**src/rtl/alu_cmd_issuer.sv**
```systemverilog
// alu_cmd_issuer: buffers ALU commands in a FIFO, issues them to an external ALU,
// waits LAT cycles for it to settle and returns the captured result.
module alu_cmd_issuer #(
   parameter int W     = 8,
   parameter int DEPTH = 4,
   parameter int LAT   = 1
) (
   input  logic         clk,
   input  logic         rst,
   input  logic         cmd_valid,
   output logic         cmd_ready,
   input  logic [W-1:0] cmd_a,
   input  logic [W-1:0] cmd_b,
   input  logic [1:0]   cmd_op,
   output logic [W-1:0] alu_a,
   output logic [W-1:0] alu_b,
   output logic [1:0]   alu_opcode,
   input  logic [W-1:0] alu_out,
   output logic         rsp_valid,
   input  logic         rsp_ready,
   output logic [W-1:0] rsp_data,
   output logic [1:0]   rsp_op,
   output logic         busy,
   output logic [7:0]   done_count
);
   localparam int AW = $clog2(DEPTH);
   localparam int EW = 2 * W + 2;
   typedef enum logic [1:0] {IDLE, WAIT, RESP} state_t;
   state_t          state;
   logic [EW-1:0]   mem [DEPTH];
   logic [AW-1:0]   wptr, rptr;
   logic [AW:0]     count;
   logic [3:0]      settle;
   logic            push, pop;
   assign cmd_ready = count != (AW + 1)'(DEPTH);
   assign push      = cmd_valid && cmd_ready;
   assign pop       = state == IDLE && count != '0;
   assign busy      = state != IDLE || count != '0;
   // storage carries no reset; occupancy and pointers define what is valid
   always_ff @(posedge clk)
      if (push) mem[wptr] <= {cmd_a, cmd_b, cmd_op};
   always_ff @(posedge clk) begin
      if (rst) begin
         state      <= IDLE;
         wptr       <= '0;
         rptr       <= '0;
         count      <= '0;
         settle     <= '0;
         alu_a      <= '0;
         alu_b      <= '0;
         alu_opcode <= '0;
         rsp_valid  <= 1'b0;
         rsp_data   <= '0;
         rsp_op     <= '0;
         done_count <= '0;
      end else begin
         if (push) wptr <= wptr + 1'b1;
         if (pop) rptr <= rptr + 1'b1;
         if (push && !pop) count <= count + 1'b1;
         else if (pop && !push) count <= count - 1'b1;
         case (state)
            IDLE: if (pop) begin
               {alu_a, alu_b, alu_opcode} <= mem[rptr];
               settle <= 4'(LAT);
               state  <= WAIT;
            end
            WAIT: begin
               settle <= settle - 1'b1;
               if (settle == 4'd1) begin
                  rsp_data  <= alu_out;
                  rsp_op    <= alu_opcode;
                  rsp_valid <= 1'b1;
                  state     <= RESP;
               end
            end
            RESP: if (rsp_ready) begin
               rsp_valid  <= 1'b0;
               done_count <= done_count + 1'b1;
               state      <= IDLE;
            end
            default: state <= IDLE;
         endcase
      end
   end
endmodule
```
**config.mk**
```make
export PLATFORM = asap7
export DESIGN_NAME = alu_cmd_issuer
export DESIGN_NICKNAME = d
export VERILOG_FILES = /design/src/rtl/alu_cmd_issuer.sv
export SDC_FILE = /design/constraint.sdc
export NUM_CORES = 1
export LEC_CHECK = 0
export BUFFER_PORTS_ARGS = -buffer_cell BUFx2_ASAP7_75t_R
export CAP_MARGIN = 20
export CORE_UTILIZATION = 25
export CORNER = TC
export DETAILED_ROUTE_END_ITERATION = 8
export PLACE_DENSITY = 0.54
export SYNTH_ARGS = -nofsm -noshare
export SYNTH_HDL_FRONTEND = slang
export SYNTH_SLANG_ARGS = --single-unit
```
**constraint.sdc**
```tcl
# times in ps, capacitances in fF
create_clock -name clk -period 215 [get_ports clk]
set_input_delay 10.75 -clock clk [delete_from_list [all_inputs] [get_ports clk]]
set_output_delay 10.75 -clock clk [all_outputs]
set_load 2 [all_outputs]
```
==> After elaboration in Yosys (flattened, before gate mapping) <==
Memories as Yosys holds them, arrays and structs flattened. A register that Yosys moved wholly into a read port is not among the register bits.
Index checks and enable logic that the tools add are counted.
{ "totals": {"ff_bits": 32, "mem_bits_rw": 72, "inputBits": 30, "output_inout_bits": 39, "wordCells": 55, "n_memories": 1} }
{ "mem_list": {"columns": ["memory", "words", "width", "read_ports", "rd_clocked_by_memory_dff", "wr", "line", "text"], "rows": [
  ["mem", 4, 18, 1, 1, 1, "30", "logic [EW-1:0] mem [DEPTH];"]
]} }
{ "op_classes": {"addsub": 6, "n_eq_ne": 7, "muxes": 13, "reduce_logical": 19} }
{ "op_table": {"columns": ["op", "count"], "rows": [
  ["8-bit by 1-bit adder with 8-bit output, second input constant", 1],
  ["4-bit one-hot mux with 2 select lines", 1],
  ["2-bit AND reduction", 4],
  ["2-bit nonzero test", 4],
  ["2-bit 2-to-1 mux", 3],
  ["3-bit 2-to-1 mux", 2],
  ["2-bit inequality test, second input constant", 3],
  ["2-bit one-hot mux with 3 select lines", 1],
  ["3-bit AND reduction", 2],
  ["2-bit by 1-bit adder with 2-bit output, second input constant", 2],
  ["4-bit by 1-bit == test with 1-bit output, second input constant", 1],
  ["1-bit logical AND", 4],
  ["1-bit 2-to-1 mux", 4],
  ["4-bit 2-to-1 mux", 1],
  ["4-bit by 1-bit subtractor with 4-bit output, second input constant", 1],
  ["3-bit by 1-bit adder with 3-bit output, second input constant", 1],
  ["3-bit inequality test, second input constant", 1],
  ["3-bit nonzero test", 1],
  ["3-bit by 1-bit subtractor with 3-bit output, second input constant", 1],
  ["2-bit by 1-bit == test with 1-bit output, second input constant", 1],
  ["2-bit == test, second input constant", 1],
  ["1-bit zero test", 2],
  ["2-bit zero test", 1],
  ["1-bit one-hot mux with 2 select lines", 1],
  ["1-bit logical OR", 1]
]} }

==> Logic depth before layout (Yosys ltp) <==
Gate-level depths: netlist of the first run.
{ "logic_depth": {"depth_word": 6, "mapped_depth": 6, "mapped_depth_nobuf": 4} }

==> Worst setup path before layout of the first run <==
Ideal clock, no wire load.
{ "synth_path": {"path_kind": "register to register", "from": "reg count[0]", "to": "mem mem[1][10] (netlist bit)", "setup_time_ps": 17.9, "arrival_ps": 225.8, "required_ps": 197.1, "slack_ps": -28.7, "path_stages_with_launch": 7, "n_path_buf": 2, "period_less_slack_ps": 243.7, "path_cell_list": "DFFHQNx1 -> NAND2x2 -> OA211x2 -> BUFx6f -> BUFx3 -> AND3x1 -> AO21x2"} }
{ "synth_via": {"elab_chain_cells": 4} }
{ "synth_rtl": {"columns": ["element", "line", "text"], "rows": [
  ["start: declaration", "32", "logic [AW:0] count;"],
  ["start signal: assignment", "59", "if (push && !pop) count <= count + 1'b1;"],
  ["start signal: assignment", "60", "else if (pop && !push) count <= count - 1'b1;"],
  ["3-bit inequality test", "35", "assign cmd_ready = count != (AW + 1)'(DEPTH);"],
  ["1-bit logical AND", "36", "assign push = cmd_valid && cmd_ready;"],
  ["1-bit 2-to-1 mux", "41", "if (push) mem[wptr] <= {cmd_a, cmd_b, cmd_op};"],
  ["1-bit 2-to-1 mux (implied by the code)", "41", null],
  ["end: declaration", "30", null]
]} }
No other way between the ends.

==> Worst setup path in the final report of the first run <==
{ "layout_path": {"from": "reg count[1]", "to": "out busy"} }
{ "layout_via": {"elab_chain_cells": 2} }
{ "layout_rtl": {"columns": ["element", "line", "text"], "rows": [
  ["3-bit nonzero test", "38", "assign busy = state != IDLE || count != '0;"],
  ["1-bit logical OR", "38", null],
  ["end: declaration", "23", "output logic busy,"]
]} }
No other way between the ends.

==> impl_metrics.yaml, run 1 <==
drt:
  first_pass_iters: 4
  via_per_inst: 6.06
  postRouteAntennaNets: 0
  drc: 0
  routedWlPerCell_um: 1.88
  drtIter0Drc: 155
  vias: 6047
  wirelength_um: 1880
cells_and_area:
  area_growth_pct: 38.3
  instances_no_fill: 998
  drive_above_1_share: 0.484
  diodes: 0
  final_area_um2: 109
  nets: 885
timing:
  finalHoldViolCount: 0
  skew_ps: 6.12
  min_period_ps: 252
  setup_slack_ps: -37.2
  tightest_slew_ps: 67.6
  whs_ps: 3.34
  rsz0062_at_grt: "true"
  timing.fmax_mhz: 3970
  relSlewSlack: 0.789
  final_max_slew_viol_count: 0
  finalSetupViolations: 115
  fin_crit_sh: 1.17
min_path:
  hold_path_class: "input port to flip-flop"
grt:
  grt_pass1_wl_um: 2890
  grt_max_degree: 30
  grt_pass1_vias: 5674
  grt.overflow.total: 0
  grt.total_usage: 0.0588
clock_tree:
  h-tree-depth: 4
  cts_sinks: 122
  clockBufferDepth: 2
  numCtsBuffers: 17
  clkTransAtPathRegs_ps: 14
  cts_root_buf: "BUFx4"
  cts_tree: "done"
  insertion_delay_ps: 85
critical_path:
  criticalPathCategory: "flip-flop to output pin"
  arrival_ps: 241
  worst_ep_required_time_ps: 204
  worst-path-max-fanout: 3
  rrSetupSlack_ps: -27
  critPathCaptureType: "output pin"
  crit_path_start_kind: "flip-flop"
place:
  gp_congestion: 0.532
  place_ws_ps: -17.7
  port_buffers: 68
  postPlaceCellArea_um2: 90.8
  placed_cells: 845
  hpwlAfterDp_um: 1190
logic_synthesis:
  async_reset_ff_frac: 0
  yosysSeqAreaShare: 0.450
  yosysTopAreaCellShare: 0.450
  yosys.area.top_type: "DFFHQNx1"
  synth_area_leaders: "DFFHQNx1 (45%), OA211x2 (10%), AO21x1 (7.3%)"
  synthCells: 630
  syn-num-nets: 660
  synth-seq-cells: 122
  synth_cell_types: 26
  syn_area_per_cell_um2: 0.125
  ys_warn_count: 1
  synth-main-ff-cell: "DFFHQNx1"
  synth.most_common_cell: "DFFHQNx1"
  synth_commonest_cells: "DFFHQNx1 (122), INVx1 (104), OA211x2 (71)"
  syn-cell-area_um2: 79.0
power_and_ir_drop:
  power.density_nw_per_um2: 25600
  power_mw: 2.80
  ir_drop_v: 0.00588
  power_leakage_nw: 109
floorplanning:
  initial_core_util: 0.254
  die_w_um: 19.8
  fp.coreArea_um2: 311
  rows: 65
  num_io_pins: 69
  dieArea_um2: 391
  die_h_um: 19.8
status:
  violations: "setup timing"
  status: "finished, violations left"
run:
  max_cap_violations: 0
[worst paths after layout]
kind | depth (start not counted) | startpoint | endpoint
max | 4 | count[1]$_SDFFE_PP0P_ | busy
min | 5 | cmd_b[4] | mem[3][6]$_DFFE_PP_
max reg2reg | 6 | count[0]$_SDFFE_PP0P_ | settle[3]$_SDFFE_PP0P_
min reg2reg | 1 | done_count[6]$_SDFFE_PP0P_ | done_count[6]$_SDFFE_PP0P_
[flip-flops by register name (all words and copies together), names as in the netlist, 3 cells and up]
name,flops
alu_a,8
alu_b,8
rsp_data,8
settle,4
mem,72
count,3
done_count,8
[critical path: stages, from the launching register on]
cell and delay, ps:
DFFHQNx2 71, NAND3x1 27, BUFx3 23, OR2x2 20
BUFx6f 17
[through the flow]
stage / setup TNS [ps] / util
5_1_grt: -2925 / 0.352
6_report: -2100 / 0.352
3_3_place_gp: -746 / 0.292
3_5_place_dp: -794 / 0.292
4_1_cts: -1469 / 0.344
2_1_floorplan: -830 / -
[cells by family (layout without fill, tap and decap cells)]
kind of cell,count (synthesis),in the layout,synth area share
xor gates and xnor gates,4,4,0.00812
DFF,122,122,0.450
and+or+nand+nor,199,199,0.226
AOI/OAI and AO/OA,158,158,0.207
buffers and inverters,147,385,0.109
[metal layers]
| layer | track usage | wire length, um |
|---|---|---|
| M7 | 0 | 0 |
| M6 | 0 | 0 |
| M5 | 0.0176 | 46 |
| M4 | 0.0164 | 107 |
| M3 | 0.117 | 924 |
| M2 | 0.136 | 798 |
[area by class of cell]
type,count,area [um2]
fillers,1489,202
multi-input cells,361,36.7
flip-flops and latches,122,35.6
clock inverters,6,0.437
well taps,130,3.79
repair buffers,248,22.3
clock buffers,26,5.74
inverters,105,4.68
[cell usage in the layout, fill, tap and decap left out]
cell / count
AND2x4: 2
BUFx3: 41
BUFx2: 160
AND4x1: 3
XNOR2x2: 4
AO21x2: 9
INVx1: 101
OA211x2: 71
OAI21x1: 5
DFFHQNx1: 119
DFFHQNx2: 3
NOR2x1: 13
BUFx6f: 42
AO21x1: 66
INVx4: 1
BUFx4: 1
OR3x1: 29
NOR2x2: 29
BUFx12f: 2
OR2x2: 4
BUFx10: 17
INVx2: 3
NAND3x1: 1
NAND2x1: 54
AND2x2: 5
NAND2x2: 5
OR4x1: 6
BUFx4f: 7
OA21x2: 4
OR5x1: 1
AOI21x1: 3
BUFx24: 4
AND3x1: 47
INVx3: 6
[power by group]
group,internal (mW),switching (mW),leakage (nW)
clock network,0.569,0.289,9.14
registers,0.955,0.108,27.8
logic,0.499,0.382,71.8
[timing repair]
action | 4_1_cts | 5_1_grt
setup buffers | 17 | 4
pin swaps | 27 | 12
setup endpoints to repair | 97 | 120
hold buffers | 91 | 1
hold endpoints to repair | 91 | 1
resized for setup | 49 | 38
gates cloned | 8 | 5
Power figures use the tool's default switching activity.
==> run 2: changes to the inputs <==
HOLD_SLACK_MARGIN = 10.0   (was not set)
PLACE_DENSITY = 0.51   (was 0.54)
SETUP_SLACK_MARGIN = 15.0   (was not set)
==> run 2 against run 1 <==
Against the previous run:
- the run still ends with setup timing unresolved
- cell count is 3.1% higher
- fmax barely moved
- first-iteration DRC count shrank 8.4%
- critical endpoint unchanged
- largest cell class unchanged
==> impl_metrics.yaml, run 2 (same netlist as run 1, synthesis figures left out) <==
drt:
  drc: 0
  wl_m2_um: 789
  route.m3.wl_um: 887
  wirelength_um: 1820
  postRouteAntennaNets: 0
  first_pass_iters: 4
  via_per_inst: 5.91
  vias: 6083
  m4_length_um: 93
  drtIter0Drc: 142
  routedWlPerCell_um: 1.77
status:
  status: "finished, violations left"
  violations: "setup timing"
place:
  gp_congestion: 0.529
  port_buffers: 68
  hpwlAfterDp_um: 1240
grt:
  grt_pass1_wl_um: 2760
  grt_max_degree: 29
  grt.total_usage: 0.0564
  grt_pass1_vias: 5587
  grt.overflow.total: 0
timing:
  relSlewSlack: 0.807
  fin_crit_sh: 1.17
  finalHoldViolCount: 0
  final_max_slew_viol_count: 0
  finalSetupViolations: 113
  tightest_slew_ps: 61.9
  timing.fmax_mhz: 3960
  min_period_ps: 252
  whs_ps: 18.2
  setup_slack_ps: -37.4
  rsz0062_at_grt: "true"
  skew_ps: 5.50
floorplanning:
  num_io_pins: 69
  dieArea_um2: 391
  fp.coreArea_um2: 311
  die_h_um: 19.8
  die_w_um: 19.8
  rows: 65
  initial_core_util: 0.254
cells_and_area:
  largest_register_ffs: 72
  diodes: 0
  finalCoreUtilization: 0.360
  final_cell_mix: "BUFx2 (183), DFFHQNx1 (119), INVx1 (100)"
  drive_above_1_share: 0.506
  area_growth_pct: 41.6
  final_common_cell: "BUFx2"
  nets: 916
  regMostFlops: "mem"
  fill_cells: 1564
clock_tree:
  h-tree-depth: 4
  cts_tree: "done"
  cts_sinks: 122
  cts_root_buf: "BUFx4"
  numCtsBuffers: 17
  clockBufferDepth: 2
  clkTransAtPathRegs_ps: 17
  insertion_delay_ps: 85
critical_path:
  rrSetupSlack_ps: -30
  arrival_ps: 242
  worst_ep_required_time_ps: 204
  critPathCaptureType: "output pin"
  crit_path_start_kind: "flip-flop"
  worst-path-max-fanout: 3
  criticalPathCategory: "flip-flop to output pin"
run:
  max_cap_violations: 0
power_and_ir_drop:
  ir_drop_v: 0.00718
  power.density_nw_per_um2: 24900
  power_leakage_nw: 111
min_path:
  hold_path_class: "input port to flip-flop"
[run 2: area by class of cell]
type	count	area, um2	share of cell area
Clock buffer	24	5.32	0.0476
Multi-Input combinational cell	361	36.9	0.330
Sequential cell	122	35.6	0.319
Inverter	105	4.72	0.0423
Clock inverter	8	0.962	0.00861
Timing Repair Buffer	279	24.5	0.219
Tap cell	130	3.79	0.0339
[run 2: where the power goes]
group / total (mW) / switching [mW] / leakage (nW) / internal (mW)
clock: 0.847 / 0.307 / 8.98 / 0.539
sequential: 1.06 / 0.108 / 27.8 / 0.955
combinational: 0.877 / 0.376 / 74.4 / 0.501
total: 2.79 / 0.792 / 111 / 1.99
[run 2: timing repair]
action,4_1_cts,5_1_grt
endpoints found under the hold margin,99,0
cloned,4,6
pin swaps,38,16
setup buffers,16,8
setup endpoints to repair,124,131
hold buffers,116,0
resized for setup,40,18
[run 2: per-layer routing]
layer	GRT usage	vias up	part of all wire
M7	0	-	0
M6	0	0	0
M5	0.0180	0	0.027
M4	0.0185	53	0.051
M3	0.111	199	0.49
M2	0.127	3239	0.43
M1	-	2592	-
[run 2: final timing paths]
kind / start / to / cells after the start
setup / recovery: count[0]$_SDFFE_PP0P_ / busy / 4
hold / removal: cmd_op[0] / mem[3][0]$_DFFE_PP_ / 6
setup reg to reg: count[0]$_SDFFE_PP0P_ / mem[2][1]$_DFFE_PP_ / 6
hold reg to reg: mem[1][7]$_DFFE_PP_ / mem[1][7]$_DFFE_PP_ / 2
[run 2: worst max-delay path, cell delays in order (launching register included)]
cell	delay, ps
DFFHQNx2	74
NAND3x2	26
BUFx6f	20
OR2x2	19
BUFx6f	17
[run 2: per-stage QoR]
step	instance area [um2]	setup TNS, ps	instances	worst slack, ps	total power, mW
3_5_place_dp	91.9	-635	848	-14.3	1.86
6_report	112	-2608	1029	-37.4	2.79
4_1_cts	110	-2183	1016	-40.6	2.79
3_3_place_gp	91.9	-569	848	-14.1	1.86
2_1_floorplan	82.0	-948	630	-20.5	1.69
5_1_grt	112	-3404	1029	-49.4	2.88
==> run 3: changes to the inputs <==
CORE_MARGIN = 2.5   (was not set)
==> run 3 against run 2 <==
Against the previous run:
- the run still ends with setup timing unresolved
- via count is 0.23% higher
- highest routed layer unchanged
- wire length is 7.5% higher
- fmax is 1.9% lower
- worst hold slack worse by 4.4 ps
- sequential share of layout area stayed put
- clock-buffer cell count is 5 higher
- flip-flop and latch count stayed put
- largest power group unchanged
- critical endpoint unchanged
==> impl_metrics.yaml, run 3 (same netlist as run 1, synthesis figures left out) <==
floorplanning:
  fp.coreArea_um2: 311
  die_w_um: 22.8
  die_h_um: 22.8
  initial_core_util: 0.254
  num_io_pins: 69
  dieArea_um2: 519
  rows: 65
cells_and_area:
  fill_cells: 1496
  final_area_um2: 112
  finalCoreUtilization: 0.360
  multi_input_area_um2: 37.2
  drive_above_1_share: 0.507
  largest_register_ffs: 72
  regArea_um2: 35.6
  regMostFlops: "mem"
  final_common_cell: "BUFx2"
  diodes: 0
  instances_no_fill: 1023
  area_growth_pct: 41.6
  nets: 910
  final_cell_mix: "BUFx2 (179), DFFHQNx1 (119), INVx1 (101)"
timing:
  whs_ps: 13.7
  finalHoldViolCount: 0
  timing.fmax_mhz: 3890
  setup_slack_ps: -42.4
  fin_crit_sh: 1.20
  relSlewSlack: 0.783
  final_max_slew_viol_count: 0
  rsz0062_at_grt: "true"
  finalSetupViolations: 116
  tightest_slew_ps: 69.3
  min_period_ps: 257
  skew_ps: 5.95
  tns_ps: -3462
power_and_ir_drop:
  internal_power_mw: 1.95
  combPwrFrac: 0.326
  power_mw: 2.72
  switchingPower_mw: 0.766
  seq_power_share: 0.392
  p_sw_frac: 0.282
  clock_power_share: 0.282
  power.density_nw_per_um2: 24300
  ir_drop_v: 0.00608
  power_leakage_nw: 112
run:
  max_cap_violations: 0
grt:
  grt.total_usage: 0.0457
  grt_pass1_wl_um: 2990
  grt.overflow.total: 0
  grt_pass1_vias: 5631
  grt_max_degree: 44
critical_path:
  crit_path_start_kind: "flip-flop"
  arrival_ps: 247
  worst-path-max-fanout: 6
  criticalPathCategory: "flip-flop to output pin"
  worst_ep_required_time_ps: 204
  critPathCaptureType: "output pin"
drt:
  drtIter0Drc: 182
  postRouteAntennaNets: 0
  first_pass_iters: 3
  vias: 6097
  routedWlPerCell_um: 1.91
  drc: 0
  wirelength_um: 1960
  via_per_inst: 5.96
status:
  violations: "setup timing"
  status: "finished, violations left"
clock_tree:
  cts_root_buf: "BUFx4"
  insertion_delay_ps: 85
  clkTransAtPathRegs_ps: 15
  cts_tree: "done"
  cts_sinks: 122
  clockBufferDepth: 2
  numCtsBuffers: 17
  h-tree-depth: 4
place:
  hpwlAfterDp_um: 1310
  port_buffers: 68
  postPlaceCellArea_um2: 91.5
  placed_cells: 839
  gp_congestion: 0.519
  place_ws_ps: -21.7
min_path:
  hold_path_class: "input port to flip-flop"
[run 3: cell types whose count changed in the layout (fill, tap and decap cells not counted), sizes merged]
cell / previous run / this run
INV: 112 / 108
CKINVDC: 1 / 0
BUF: 303 / 302
[run 3: final timing paths]
check	slack, ps	from	cells after the start	to
worst max-delay path	-42	count[1]$_SDFFE_PP0P_	4	busy
worst min register to register	64	mem[1][7]$_DFFE_PP_	2	mem[1][7]$_DFFE_PP_
worst min-delay path	14	cmd_valid	6	count[0]$_SDFFE_PP0P_
worst max register to register	-42	count[1]$_SDFFE_PP0P_	7	alu_b[0]$_SDFFE_PP0P_
[run 3: critical path, stage by stage, from the launching register on]
cell and delay [ps]:
DFFHQNx2 79, NAND3x2 25, BUFx3 22, OR2x2 20
BUFx6f 17
[run 3: layer usage]
layer,wire (um),GRT usage
M2,858,0.104
M3,919,0.0888
M4,108,0.0134
M5,71,0.0151
M6,0,0
M7,0,0
[run 3: repair_timing]
item,in CTS,in global routing
gates cloned,6,3
resized for setup,47,29
hold buffers,115,0
hold endpoints to repair,101,0
setup buffers,15,14
setup endpoints to repair,124,129
pin swaps,45,29
[run 3: power groups by stage]
stage	logic [mW]	clock network [mW]	registers, mW
floorplan	0.617	0	1.07
global placement	0.777	0	1.08
detailed placement	0.778	0	1.08
CTS	0.872	0.777	1.06
global route	0.935	0.799	1.07
finish	0.886	0.765	1.06
[run 3: final cells by class]
type,count,area share
clock buffer,29,0.0467
clock inverter,3,0.00196
inverter,105,0.0421
multi-input combinational,361,0.333
sequential,122,0.319
tap,130,0.0339
timing repair buffer,273,0.224
